<file path="src/rtl/prng_seq_ctrl.sv">
// prng_seq_ctrl: sequencing controller for the PRNG datapath.
// Issues single-cycle clock-enable strobes to the 16-bit data LFSR and the
// 8-bit control LFSR. It also produces the seed parallel-load strobe and the
// display-latch strobe, and tracks the number of data steps since the last seed.
// Everything runs in the CLK domain.
// Optional build macro PRNG_DEBOUNCE_EN: adds a stability-counter debouncer
// (DEB_CYCLES samples) between the button synchroniser and the edge detector.
module prng_seq_ctrl #(
    parameter logic [23:0] DATA_DIV = 24'd10_000_000,
    parameter logic [23:0] CTRL_DIV = 24'd4
`ifdef PRNG_DEBOUNCE_EN
    ,
    parameter logic [15:0] DEB_CYCLES = 16'd50_000
`endif
) (
    input  logic        CLK,
    input  logic        rst,
    input  logic        en,
    input  logic        mode_run,
    input  logic        step_btn,
    input  logic        seed_req,
    input  logic [7:0]  seed_val,
    output logic        data_step,
    output logic        ctrl_step,
    output logic        seed_load,
    output logic [15:0] seed_data,
    output logic        disp_latch,
    output logic [1:0]  state,
    output logic [7:0]  step_count
);

    typedef enum logic [1:0] {
        IDLE  = 2'b00,
        SEED  = 2'b01,
        RUN   = 2'b10,
        PAUSE = 2'b11
    } state_t;

    typedef struct packed {
        logic data;
        logic ctrl;
        logic load;
    } strobe_t;

    state_t      state_q, state_d;
    logic [23:0] ddiv_q, ddiv_d;
    logic [23:0] cdiv_q, cdiv_d;
    logic [7:0]  cnt_q;
    logic        lat_q;
    strobe_t     stb;

    logic        btn_s1, btn_s2, btn_prev;
    logic        btn_lvl, btn_edge;

    // Two-flop synchroniser on the raw asynchronous button.
    always_ff @(posedge CLK or negedge rst) begin
        if (!rst) begin
            btn_s1 <= 1'b0;
            btn_s2 <= 1'b0;
        end else begin
            btn_s1 <= step_btn;
            btn_s2 <= btn_s1;
        end
    end

`ifdef PRNG_DEBOUNCE_EN
    logic        deb_q;
    logic [15:0] deb_cnt;

    // Debounced level flips only after DEB_CYCLES consecutive samples that
    // disagree with it; any agreeing sample restarts the window.
    always_ff @(posedge CLK or negedge rst) begin
        if (!rst) begin
            deb_q   <= 1'b0;
            deb_cnt <= '0;
        end else if (btn_s2 == deb_q) begin
            deb_cnt <= '0;
        end else if (deb_cnt == DEB_CYCLES - 16'd1) begin
            deb_q   <= btn_s2;
            deb_cnt <= '0;
        end else begin
            deb_cnt <= deb_cnt + 16'd1;
        end
    end

    assign btn_lvl = deb_q;
`else
    assign btn_lvl = btn_s2;
`endif

    // Previous-value flop for rising-edge detection on the button level.
    always_ff @(posedge CLK or negedge rst) begin
        if (!rst) btn_prev <= 1'b0;
        else      btn_prev <= btn_lvl;
    end

    assign btn_edge = btn_lvl & ~btn_prev;

    // Next-state, divider and strobe decode; en=0 overrides everything.
    always_comb begin
        state_d = state_q;
        ddiv_d  = ddiv_q;
        cdiv_d  = cdiv_q;
        stb     = '0;
        if (!en) begin
            state_d = IDLE;
            ddiv_d  = '0;
            cdiv_d  = '0;
        end else begin
            case (state_q)
                IDLE: begin
                    if (seed_req)      state_d = SEED;
                    else if (mode_run) state_d = RUN;
                    else               state_d = PAUSE;
                end
                SEED: begin
                    stb.load = 1'b1;
                    ddiv_d   = '0;
                    cdiv_d   = '0;
                    if (seed_req)      state_d = SEED;
                    else if (mode_run) state_d = RUN;
                    else               state_d = PAUSE;
                end
                RUN: begin
                    if (seed_req) begin
                        // A terminal count in this cycle is dropped on purpose.
                        state_d = SEED;
                        ddiv_d  = '0;
                        cdiv_d  = '0;
                    end else begin
                        if (ddiv_q == DATA_DIV - 24'd1) begin
                            stb.data = 1'b1;
                            ddiv_d   = '0;
                        end else begin
                            ddiv_d = ddiv_q + 24'd1;
                        end
                        if (cdiv_q == CTRL_DIV - 24'd1) begin
                            stb.ctrl = 1'b1;
                            cdiv_d   = '0;
                        end else begin
                            cdiv_d = cdiv_q + 24'd1;
                        end
                        state_d = mode_run ? RUN : PAUSE;
                    end
                end
                PAUSE: begin
                    // Dividers hold so RUN resumes mid-period.
                    if (seed_req) begin
                        state_d = SEED;
                    end else begin
                        if (btn_edge) begin
                            stb.data = 1'b1;
                            stb.ctrl = 1'b1;
                        end
                        state_d = mode_run ? RUN : PAUSE;
                    end
                end
                default: state_d = IDLE;
            endcase
        end
    end

    // State and divider registers.
    always_ff @(posedge CLK or negedge rst) begin
        if (!rst) begin
            state_q <= IDLE;
            ddiv_q  <= '0;
            cdiv_q  <= '0;
        end else begin
            state_q <= state_d;
            ddiv_q  <= ddiv_d;
            cdiv_q  <= cdiv_d;
        end
    end

    // Step counter: cleared by seed load, bumped by every data step, wraps.
    always_ff @(posedge CLK or negedge rst) begin
        if (!rst)          cnt_q <= '0;
        else if (stb.load) cnt_q <= '0;
        else if (stb.data) cnt_q <= cnt_q + 8'd1;
    end

    // Display latch trails every data step / seed load by one cycle.
    always_ff @(posedge CLK or negedge rst) begin
        if (!rst) lat_q <= 1'b0;
        else      lat_q <= stb.data | stb.load;
    end

    // The seed word has a 0 in its low byte wherever the high byte has a 1,
    // so it can never be the all-ones XNOR-LFSR lock-up value.
    assign data_step  = stb.data;
    assign ctrl_step  = stb.ctrl;
    assign seed_load  = stb.load;
    assign seed_data  = stb.load ? {seed_val, ~seed_val} : 16'h0000;
    assign disp_latch = lat_q & en;
    assign state      = state_q;
    assign step_count = cnt_q;

endmodule

</file>
<file path="config.mk">
export PLATFORM = ihp-sg13g2
export DESIGN_NAME = prng_seq_ctrl
export DESIGN_NICKNAME = d
export VERILOG_FILES = /design/src/rtl/prng_seq_ctrl.sv
export SDC_FILE = /design/constraint.sdc
export NUM_CORES = 1
export LEC_CHECK = 0
export BUFFER_PORTS_ARGS = -buffer_cell sg13g2_buf_2
export CORE_UTILIZATION = 55
export DETAILED_ROUTE_END_ITERATION = 16
export PLACE_DENSITY = 0.78
export SYNTH_ARGS = -nofsm -noshare
export SYNTH_HDL_FRONTEND = slang
export SYNTH_SLANG_ARGS = --single-unit
</file>
<file path="constraint.sdc">
create_clock -name CLK -period 2 [get_ports CLK]
set_input_delay 0.2 -clock CLK [delete_from_list [all_inputs] [get_ports CLK]]
set_output_delay 0.2 -clock CLK [all_outputs]
set_load 0.01 [all_outputs]
</file>
* After elaboration in Yosys (flattened, before gate mapping)
Cells that the tools add are included.
** Word-level totals
- Bits of input ports :: 14
- Logic and storage cells :: 48
- Flip-flop bits (word level) :: 62
- Output and inout bits :: 30
** Operators by class
- $add $sub $neg :: 3
- Mux-type cells :: 23
- Bitwise logic cells :: 5
- Reduce and logical (&&, ||, !) cells :: 3
- Eq/ne operators :: 6
** Operators by type and width (number)
- $mux 24 :: 6
- $pmux 24 s2 :: 2
- $add 24x1->24 const B :: 2
- $eq 24x2->1 const B :: 1
- $eq 24x24->1 const B :: 1
- $mux 16 :: 1
- $mux 8 :: 2
- $mux 2 :: 6
- $add 8x1->8 const B :: 1
- $not 8->8 :: 1
- $eq 2x2->1 const B :: 2
- $mux 1 :: 4
- $pmux 2 s2 :: 1
- $reduce_or 4->1 :: 1
- $mux 3 :: 1
- $ne 3x1->1 const B :: 1
- $and 1x1->1 :: 2
- $eq 2x1->1 const B :: 1
- $logic_not 2->1 :: 1
- $reduce_bool 2->1 :: 1
- $not 1->1 :: 1
- $or 1x1->1 :: 1

* Longest topological paths before layout
Gate-level depths: netlist of run 1.
- Depth after elaboration :: 8
- Depth in mapped cells :: 8

* Least setup slack after synthesis of run 1
OpenSTA, ideal clock, no wires.
- Kind :: flip-flop to flip-flop
- Start point :: reg ddiv_q[1]
- End point :: reg cnt_q[7], in the netlist step_count[7]
- Data required time :: 1.878 ns
- Data arrival time :: 1.287 ns
- Library setup time :: 0.122 ns
- Stages on the path, launching flop included :: 8
- Setup slack :: 0.591 ns
- Cell sequence :: dfrbpq_1 -> and4_1 -> buf_4 -> nand4_1 -> nor4_2 -> o21ai_1 -> nor3_2 -> mux2_1
** Between the ends
- Cells in the longest elaborated chain, start to end :: 6
** Ends and longest elaborated chain
- from (decl) :: line 46 : logic [23:0] ddiv_q, ddiv_d;
- from (signal assigned) :: line 171 : ddiv_q <= ddiv_d;
- $eq 24x24->1 :: line 131 : if (ddiv_q == DATA_DIV - 24'd1) begin
- $mux 1 :: line 131
- $mux 2 :: line 125 : if (seed_req) begin
- $pmux 2 s2 :: line 110 : case (state_q)
- $mux 3 :: line 105 : if (!en) begin
- $reduce_bool 2->1 (no line)
- to (signal assigned) :: line 180 : else if (stb.data) cnt_q <= cnt_q + 8'd1;
- to (decl) :: line 48 : logic [7:0] cnt_q;
No other way between the ends.
A chain may end at the register's enable or synchronous reset.

* Worst setup path in the final report of run 1
- Start point :: reg ddiv_q[1]
- End point :: out data_step
** Between the ends
- Cells in the longest elaborated chain, start to end :: 5
** Ends and longest elaborated chain
- $eq 24x24->1 :: line 131
- $mux 1 :: line 131
- $mux 2 :: line 125
- $pmux 2 s2 :: line 110
- $mux 3 :: line 105
- to (decl) :: line 23 : output logic data_step,
No other way between the ends.

==> run metrics, run 1 <==
outcome finished, violations left; failing checks fanout limit; post-route ant nets 0; max-fanout violation count 1; DR WL/cell 23.3 um; CP max FO 7; maxcap violations 0; most common library cells after synthesis dfrbpq_1 (62), nor2_1 (51), o21ai_1 (33); Final Cell Area 6900 um2; crit-path max cell delay 0.26 ns; worst hold-check path type in -> reg; Worst setup SP type flop; Net Sw Power 405 uW; cells after synthesis 367; Post-Syn Area 5990 um2; CP bufs+invs 3; Clock H-tree levels 4; CTS tree built; total global routing overflow 0; synth top area cells dfrbpq_1 (51%), nor2_1 (6.2%), o21ai_1 (5.0%); combinational share of power 3.7%; Die Footprint 19400 um2; area of the multi-input gates 2770 um2; Post-DP Area 6450 um2; Pins Over Slew Limit 0; core area 10600 um2; CP required 1.80 ns; Max clock buf depth 2; highest metal layer with signal wires Metal4; top-count cell post-synth dfrbpq_1; post-DP HPWL 7810 um; clock network power share 34.5%; Sw Share 14.9%; nets 458; fmax 553 MHz; vias 2843; port bufs 43; FP Rows 27; area leader, netlist dfrbpq_1; leak pwr 272 nW; vias in the first global route 2841; first drt pass iteration count 4; routed length on Metal4 403 um; # diodes 0; Initial Util 56.6%; Fillers 507; share of the synthesized area in the top cell type 50.7%; Detailed Route WL 10400 um; Worst Clk Skew 0.00533 ns; vias per cell 6.40; Internal 2.32 mW; register area share after synthesis 50.7%; Worst Setup SP ddiv_q[1]; r2r setup slk 0.39 ns; Avg Inst Size Synth 16.3 um2; fin crit period 1.81 ns; Max VDD drop 3.62 mV; die width 139 um; Unique masters post-synth 32; Cell Pwr Density 395 nW/um2; Clk Latency, worst-skew pair 0.33 ns; sequential power share 61.8%; Post-Syn Nets 381; worst-margin pin slew 0.376 ns; TNS Setup 0 ns; post-synthesis register bit count 62; Main synth FF type dfrbpq_1; FF-to-FF Start ddiv_q[1]; GRT Util Overall 7.67%; CTS clk-pin slew, worst paths 0.03 ns; routed wl Metal3 4170 um; Ports 44; min-delay src en; Top delay family on crit path simple AND/OR/NAND/NOR gates; Tap Cells 0; fin crit share 90.3%; first-pass GRT wire length 17000 um; Iter 0 DRT Violations 209; crit-path cells and4_1 -> nand4_1 -> buf_4 -> nor4_2 -> nor2_2 -> inv_1 -> buf_2; DRC viols 0; RSZ-0062 raised after global routing no; largest net degree at the start of global routing 17; # setup viols final 0; slowest cell on the critical path and4_1; crit end category output port; layout cell share with drive strength beyond 1 15.3%; total CTS buffers 17; Register Area 3040 um2; # clock sinks 62; Final Hold Fails 0; YS warnings 1; wire length on Metal2 5780 um; CTS Root Cell buf_4; P&R area growth vs syn 15.2%; die height 139 um; kind of critical path reg -> out; number of antenna violations at the first check in global routing 0; CP arrival 1.61 ns; slew margin rel. 85.0%; RD Place Congestion 0.477
power by group through the flow:
stage               sequential (mW)  combinational [mW]  clock (mW)
floorplan                      1.70              0.0434           0
global placement               1.70              0.0959           0
detailed placement             1.70              0.0991           0
CTS                            1.69               0.102       0.960
global route                   1.69               0.113        1.02
finish                         1.69               0.101       0.941
area by class of cell:
| cell class | instances | area share [%] |
|---|---|---|
| clock buffer | 17 | 5.68 |
| clock inverter | 2 | 0.158 |
| inverter | 12 | 0.946 |
| multi-input combinational | 279 | 40.1 |
| sequential | 62 | 44.0 |
| timing repair buffer | 72 | 9.09 |
path summary, 6_finish.rpt:
| check | endpoint | cells past startpoint |
|---|---|---|
| worst min register to register | btn_lvl | 0 |
| worst min-delay path | state[0] | 2 |
| max in group asynchronous | ddiv_q[19] | 3 |
| min in group asynchronous | step_count[5] | 1 |
| worst max-delay path | data_step | 7 |
| worst max register to register | step_count[7] | 7 |
metal layers:
| metal | global-route usage (%) | vias to the layer above |
|---|---|---|
| Metal2 | 20.5 | 1289 |
| Metal1 | - | 1479 |
| Metal3 | 11.2 | 75 |
| Metal5 | 0 | - |
| Metal4 | 0.288 | 0 |
cells by family (layout without fill, tap and decap cells):
logic type	after synthesis	in the layout	synth area share (%)
simple gates	185	185	28.3
compound gates	65	65	10.8
flops	62	62	50.7
xor+xnor	26	26	6.30
buf+inv	26	103	3.06
mux	3	3	0.909
layout by cell type, fill, tap and decap left out, drive strengths merged:
master,Yosys,routed
or3,2,2
or4,1,1
and3,5,5
dlygate4sd3,0,2
o21ai,33,33
inv,12,14
a22oi,2,2
mux2,3,3
a221oi,1,1
nor2,52,52
nand3b,1,1
dfrbpq,62,62
nor2b,6,6
nand2b,6,6
nor4,10,10
xnor2,14,14
and2,22,22
xor2,12,12
a21oi,16,16
a21o,13,13
and4,7,7
buf,14,87
or2,1,1
nand4,16,16
nor3,12,12
nand2,28,28
nand3,16,16
registers in the layout, indices dropped and copies added, names as in the netlist:
name / flops
ddiv_q: 24
btn_lvl: 1
btn_s1: 1
cdiv_q: 24
step_count: 8
btn_prev: 1
lat_q: 1
state: 2
through the flow:
step / total power, mW / util [%] / worst slack [ns] / cells / hold WS [ns]
floorplan: 1.75 / - / 0.591 / 367 / 0.184
global placement: 1.80 / 61.0 / 0.410 / 422 / 0.184
detailed placement: 1.80 / 61.0 / 0.350 / 422 / 0.188
CTS: 2.75 / 65.1 / 0.133 / 443 / 0.0351
global route: 2.82 / 65.2 / 0.0424 / 444 / 0.0316
finish: 2.73 / 65.2 / 0.193 / 444 / 0.0553
worst register-to-register path, stage delays in order, from the launching register on:
cell and delay [ns]:
dfrbpq_1 0.23, and4_1 0.26, nand4_1 0.17, buf_4 0.12
nor4_2 0.23, o21ai_1 0.21, nor3_2 0.11, mux2_1 0.18
what timing repair did:
action | in CTS | in global routing
gates resized for setup | 0 | 0
hold buffers | 2 | 0
endpoints found under the hold margin | 2 | 0
setup buffers | 0 | 1
setup endpoints to repair | 0 | 1
No activity file was read; power rests on OpenSTA's default activity.
==> run 2, diff against run 1 <==
--- a/config.mk
+++ b/config.mk
@@ -5,7 +5,7 @@
 export SDC_FILE = /design/constraint.sdc
 export NUM_CORES = 1
 export LEC_CHECK = 0
-export BUFFER_PORTS_ARGS = -buffer_cell sg13g2_buf_2
+export BUFFER_PORTS_ARGS = -buffer_cell sg13g2_buf_1
 export CORE_UTILIZATION = 55
 export DETAILED_ROUTE_END_ITERATION = 16
 export PLACE_DENSITY = 0.78
==> run metrics, run 2 (same netlist as run 1, synthesis figures left out) <==
outcome finished, violations left; failing checks fanout limit; vias in the first global route 2840; Ports 44; Initial Util 56.6%; Worst setup SP type flop; P&R area growth vs syn 13.3%; CP required 1.80 ns; Die Footprint 19400 um2; CP max FO 7; PostCTS Resize Cnt 0; CTS tree built; # clock sinks 62; Tap Cells 0; port bufs 43; commonest non-fill, non-tap cell in the layout buf_1; FP Rows 27; Cell Pwr Density 402 nW/um2; Clock H-tree levels 4; first drt pass iteration count 4; Setup Buffers After CTS 0; kind of critical path reg -> out; nets 455; Max VDD drop 5.26 mV; die width 139 um; DRC viols 0; total CTS buffers 17; max-fanout violation count 1; crit end category output port; layout cell share with drive strength beyond 1 5.22%; leak pwr 268 nW; fin crit period 1.86 ns; CTS Root Cell buf_4; Max clock buf depth 2; final core utilization 64.1%; total global routing overflow 0; Final Hold Fails 0; Pins Over Slew Limit 0; fmax 538 MHz; Post-DP Area 6370 um2; first-pass GRT wire length 17000 um; TNS Setup 0 ns; fin crit share 92.9%; RSZ-0062 raised after global routing no; GRT Util Overall 7.68%; post-DP HPWL 7700 um; Detailed Route WL 10200 um; Worst Clk Skew 0.00508 ns; die height 139 um; wire length on Metal2 5640 um; worst hold-check path type in -> reg; # diodes 0; vias 2797; number of antenna violations at the first check in global routing 0; routed wl Metal3 4360 um; CTS clk-pin slew, worst paths 0.03 ns; hold buffer count at cts 1; routed length on Metal4 229 um; most frequent cells in the layout buf_1 (68), dfrbpq_1 (62), nor2_1 (51); slew margin rel. 83.0%; Clk Latency, worst-skew pair 0.33 ns; DR WL/cell 23.2 um; # setup viols final 0; RD Place Congestion 0.470; Final Cell Area 6790 um2; worst-margin pin slew 0.425 ns; maxcap violations 0; largest net degree at the start of global routing 17; core area 10600 um2; Iter 0 DRT Violations 145; CP arrival 1.66 ns; post-route ant nets 0; vias per cell 6.34
-- run 2: path summary, 6_finish.rpt --
kind / startpoint / endpoint / slack, ns / cells past startpoint
worst max-delay path: ddiv_q[1] / data_step / 0.14 / 6
worst min-delay path: seed_req / state[1] / 0.03 / 2
worst max register to register: ddiv_q[1] / step_count[6] / 0.35 / 6
worst min register to register: btn_s1 / btn_lvl / 0.19 / 0
max in group asynchronous: rst / cdiv_q[14] / 1.27 / 3
min in group asynchronous: rst / step_count[1] / 0.20 / 1
-- run 2: through the flow --
stage | total power, mW | hold WS, ns | cells | setup slack, ns
4_1_cts | 2.74 | 0.00585 | 441 | 0.145
5_1_grt | 2.81 | 0.0168 | 441 | 0.0118
3_5_place_dp | 1.80 | 0.188 | 421 | 0.374
3_3_place_gp | 1.79 | 0.185 | 421 | 0.425
2_1_floorplan | 1.75 | 0.184 | 367 | 0.591
6_report | 2.73 | 0.0265 | 441 | 0.142
-- run 2: cell type report --
| class | count | area (um2) |
|---|---|---|
| fillers | 533 | 3800 |
| flip-flops and latches | 62 | 3040 |
| multi-input cells | 279 | 2770 |
| repair buffers | 69 | 510 |
| clock buffers | 17 | 392 |
| inverters | 12 | 65.3 |
| clock inverters | 2 | 10.9 |
-- run 2: worst max-delay path, stage by stage, from the launching register on --
cell	delay, ns
dfrbpq_1	0.24
and4_1	0.26
nand4_1	0.25
nor4_2	0.29
nor2_2	0.15
inv_1	0.05
buf_1	0.09
-- run 2: metal layers --
metal | global-route usage (%) | share of wire (%) | vias to the layer above
Metal1 | - | - | 1477
Metal2 | 19.5 | 55 | 1275
Metal5 | 0 | 0 | -
Metal3 | 12.0 | 43 | 45
Metal4 | 0.168 | 2.2 | 0
-- run 2: power breakdown --
part	switching (mW)	internal, mW	total [mW]
Clock	0.341	0.604	0.945
Combinational	0.0641	0.0287	0.0929
Sequential	0.00430	1.68	1.69
Total	0.409	2.32	2.73
==> run 3, diff against run 2 <==
==> constraint.sdc (replaced) <==
create_clock -name CLK -period 2 [get_ports CLK]
set_input_delay 0.4 -clock CLK [delete_from_list [all_inputs] [get_ports CLK]]
set_output_delay 0.4 -clock CLK [all_outputs]
set_load 0.01 [all_outputs]
==> run metrics, run 3 (same netlist as run 1, synthesis figures left out) <==
CTS Root Cell buf_4; total global routing overflow 0; fin crit period 1.86 ns; Worst Clk Skew 0.00626 ns; most frequent cells in the layout buf_1 (77), dfrbpq_1 (62), nor2_1 (51); Ports 44; Worst setup SP type flop; Clock H-tree levels 4; crit-path max cell delay 0.24 ns; Pins Over Slew Limit 0; post-route ant nets 0; routed wl Metal3 4290 um; Initial Util 56.6%; crit-path cells and4_2 -> nand4_1 -> nor4_2 -> nor2_2 -> inv_1 -> buf_1; Max clock buf depth 2; Final Hold Fails 0; final core utilization 64.8%; Max VDD drop 2.94 mV; max-fanout violation count 1; slowest cell on the critical path nor4_2; vias per cell 6.29; worst-margin pin slew 0.378 ns; Cell Pwr Density 398 nW/um2; largest net degree at the start of global routing 17; CTS tree built; DRC viols 0; # diodes 0; Detailed Route WL 10400 um; fin crit share 93.0%; Pwr Total 2.72 mW; port bufs 43; Clk Latency, worst-skew pair 0.33 ns; routed length on Metal4 440 um; number of antenna violations at the first check in global routing 0; crit end category output port; die height 139 um; nets 465; vias 2837; maxcap violations 0; RD Place Congestion 0.471; # setup viols final 0; CTS clk-pin slew, worst paths 0.03 ns; Iter 0 DRT Violations 194; CP required 1.60 ns; P&R area growth vs syn 14.4%; first-pass GRT wire length 17000 um; failing checks fanout limit; wire length on Metal2 5670 um; Register Area 3040 um2; Fillers 527; total CTS buffers 17; outcome finished, violations left; DR WL/cell 23.1 um; highest metal layer with signal wires Metal4; hold buffer count at cts 0; RSZ-0062 raised after global routing no; kind of critical path reg -> out; die width 139 um; vias in the first global route 2812; slew margin rel. 84.9%; CP max FO 7; commonest non-fill, non-tap cell in the layout buf_1; area of the multi-input gates 2770 um2; first drt pass iteration count 4; FP Rows 27; leak pwr 267 nW; GRT Util Overall 7.66%; # clock sinks 62; CP arrival 1.46 ns; Tap Cells 0; Die Footprint 19400 um2; worst hold-check path type in -> reg; post-DP HPWL 7800 um; core area 10600 um2; layout cell share with drive strength beyond 1 5.76%; TNS Setup 0 ns; fmax 538 MHz
run 3: changes by cell type in the layout (fill, tap and decap cells not counted), sizes merged:
cell	delta
buf	+11
dlygate4sd3	-1
run 3: final timing paths:
| path | start | end | slack, ns | cells past startpoint |
|---|---|---|---|---|
| setup / recovery | ddiv_q[0] | data_step | 0.14 | 6 |
| hold / removal | step_btn | btn_s1 | 0.15 | 1 |
| setup reg to reg | ddiv_q[0] | step_count[7] | 0.42 | 7 |
| hold reg to reg | btn_s1 | btn_lvl | 0.19 | 0 |
| max in group asynchronous | rst | ddiv_q[15] | 1.14 | 3 |
| min in group asynchronous | rst | lat_q | 0.40 | 1 |
run 3: through the flow:
step | cell area, um2 | instances | hold WS, ns | setup slack (ns)
finish | 6850 | 451 | 0.150 | 0.141
global route | 6850 | 451 | 0.110 | 0.0108
CTS | 6810 | 445 | 0.133 | 0.0489
detailed placement | 6390 | 424 | 0.184 | 0.212
global placement | 6390 | 424 | 0.185 | 0.278
floorplan | 5990 | 367 | 0.184 | 0.396
run 3: repair_timing:
| item | in CTS | in global routing |
|---|---|---|
| pin swaps | 2 | 2 |
| setup buffers | 2 | 6 |
| hold endpoints to repair | 0 | 0 |
| gates resized for setup | 0 | 1 |
| setup endpoints to repair | 1 | 1 |
run 3: final cells by class:
| class | instances | area share [%] |
|---|---|---|
| clock buffer | 17 | 5.72 |
| sequential | 62 | 44.3 |
| clock inverter | 2 | 0.159 |
| inverter | 12 | 0.953 |
| multi-input combinational | 279 | 40.4 |
| timing repair buffer | 79 | 8.42 |
run 3: report_power, final:
group	internal [mW]	switching (mW)	total (mW)
Combinational	0.0292	0.0645	0.0938
Sequential	1.68	0.00430	1.69
Clock	0.604	0.339	0.943
run 3: metal layers:
layer / GRT usage (%) / vias to the layer above
Metal1: - / 1497
Metal2: 20.2 / 1267
Metal3: 11.4 / 73
Metal4: 0.168 / 0
Metal5: 0 / -
run 3: critical path, delay by kind of cell (launching register included):
family | cells | cell delay, ns
AND/OR/NAND/NOR | 4 | 0.77
flip-flops | 1 | 0.23
buffers and inverters | 2 | 0.14
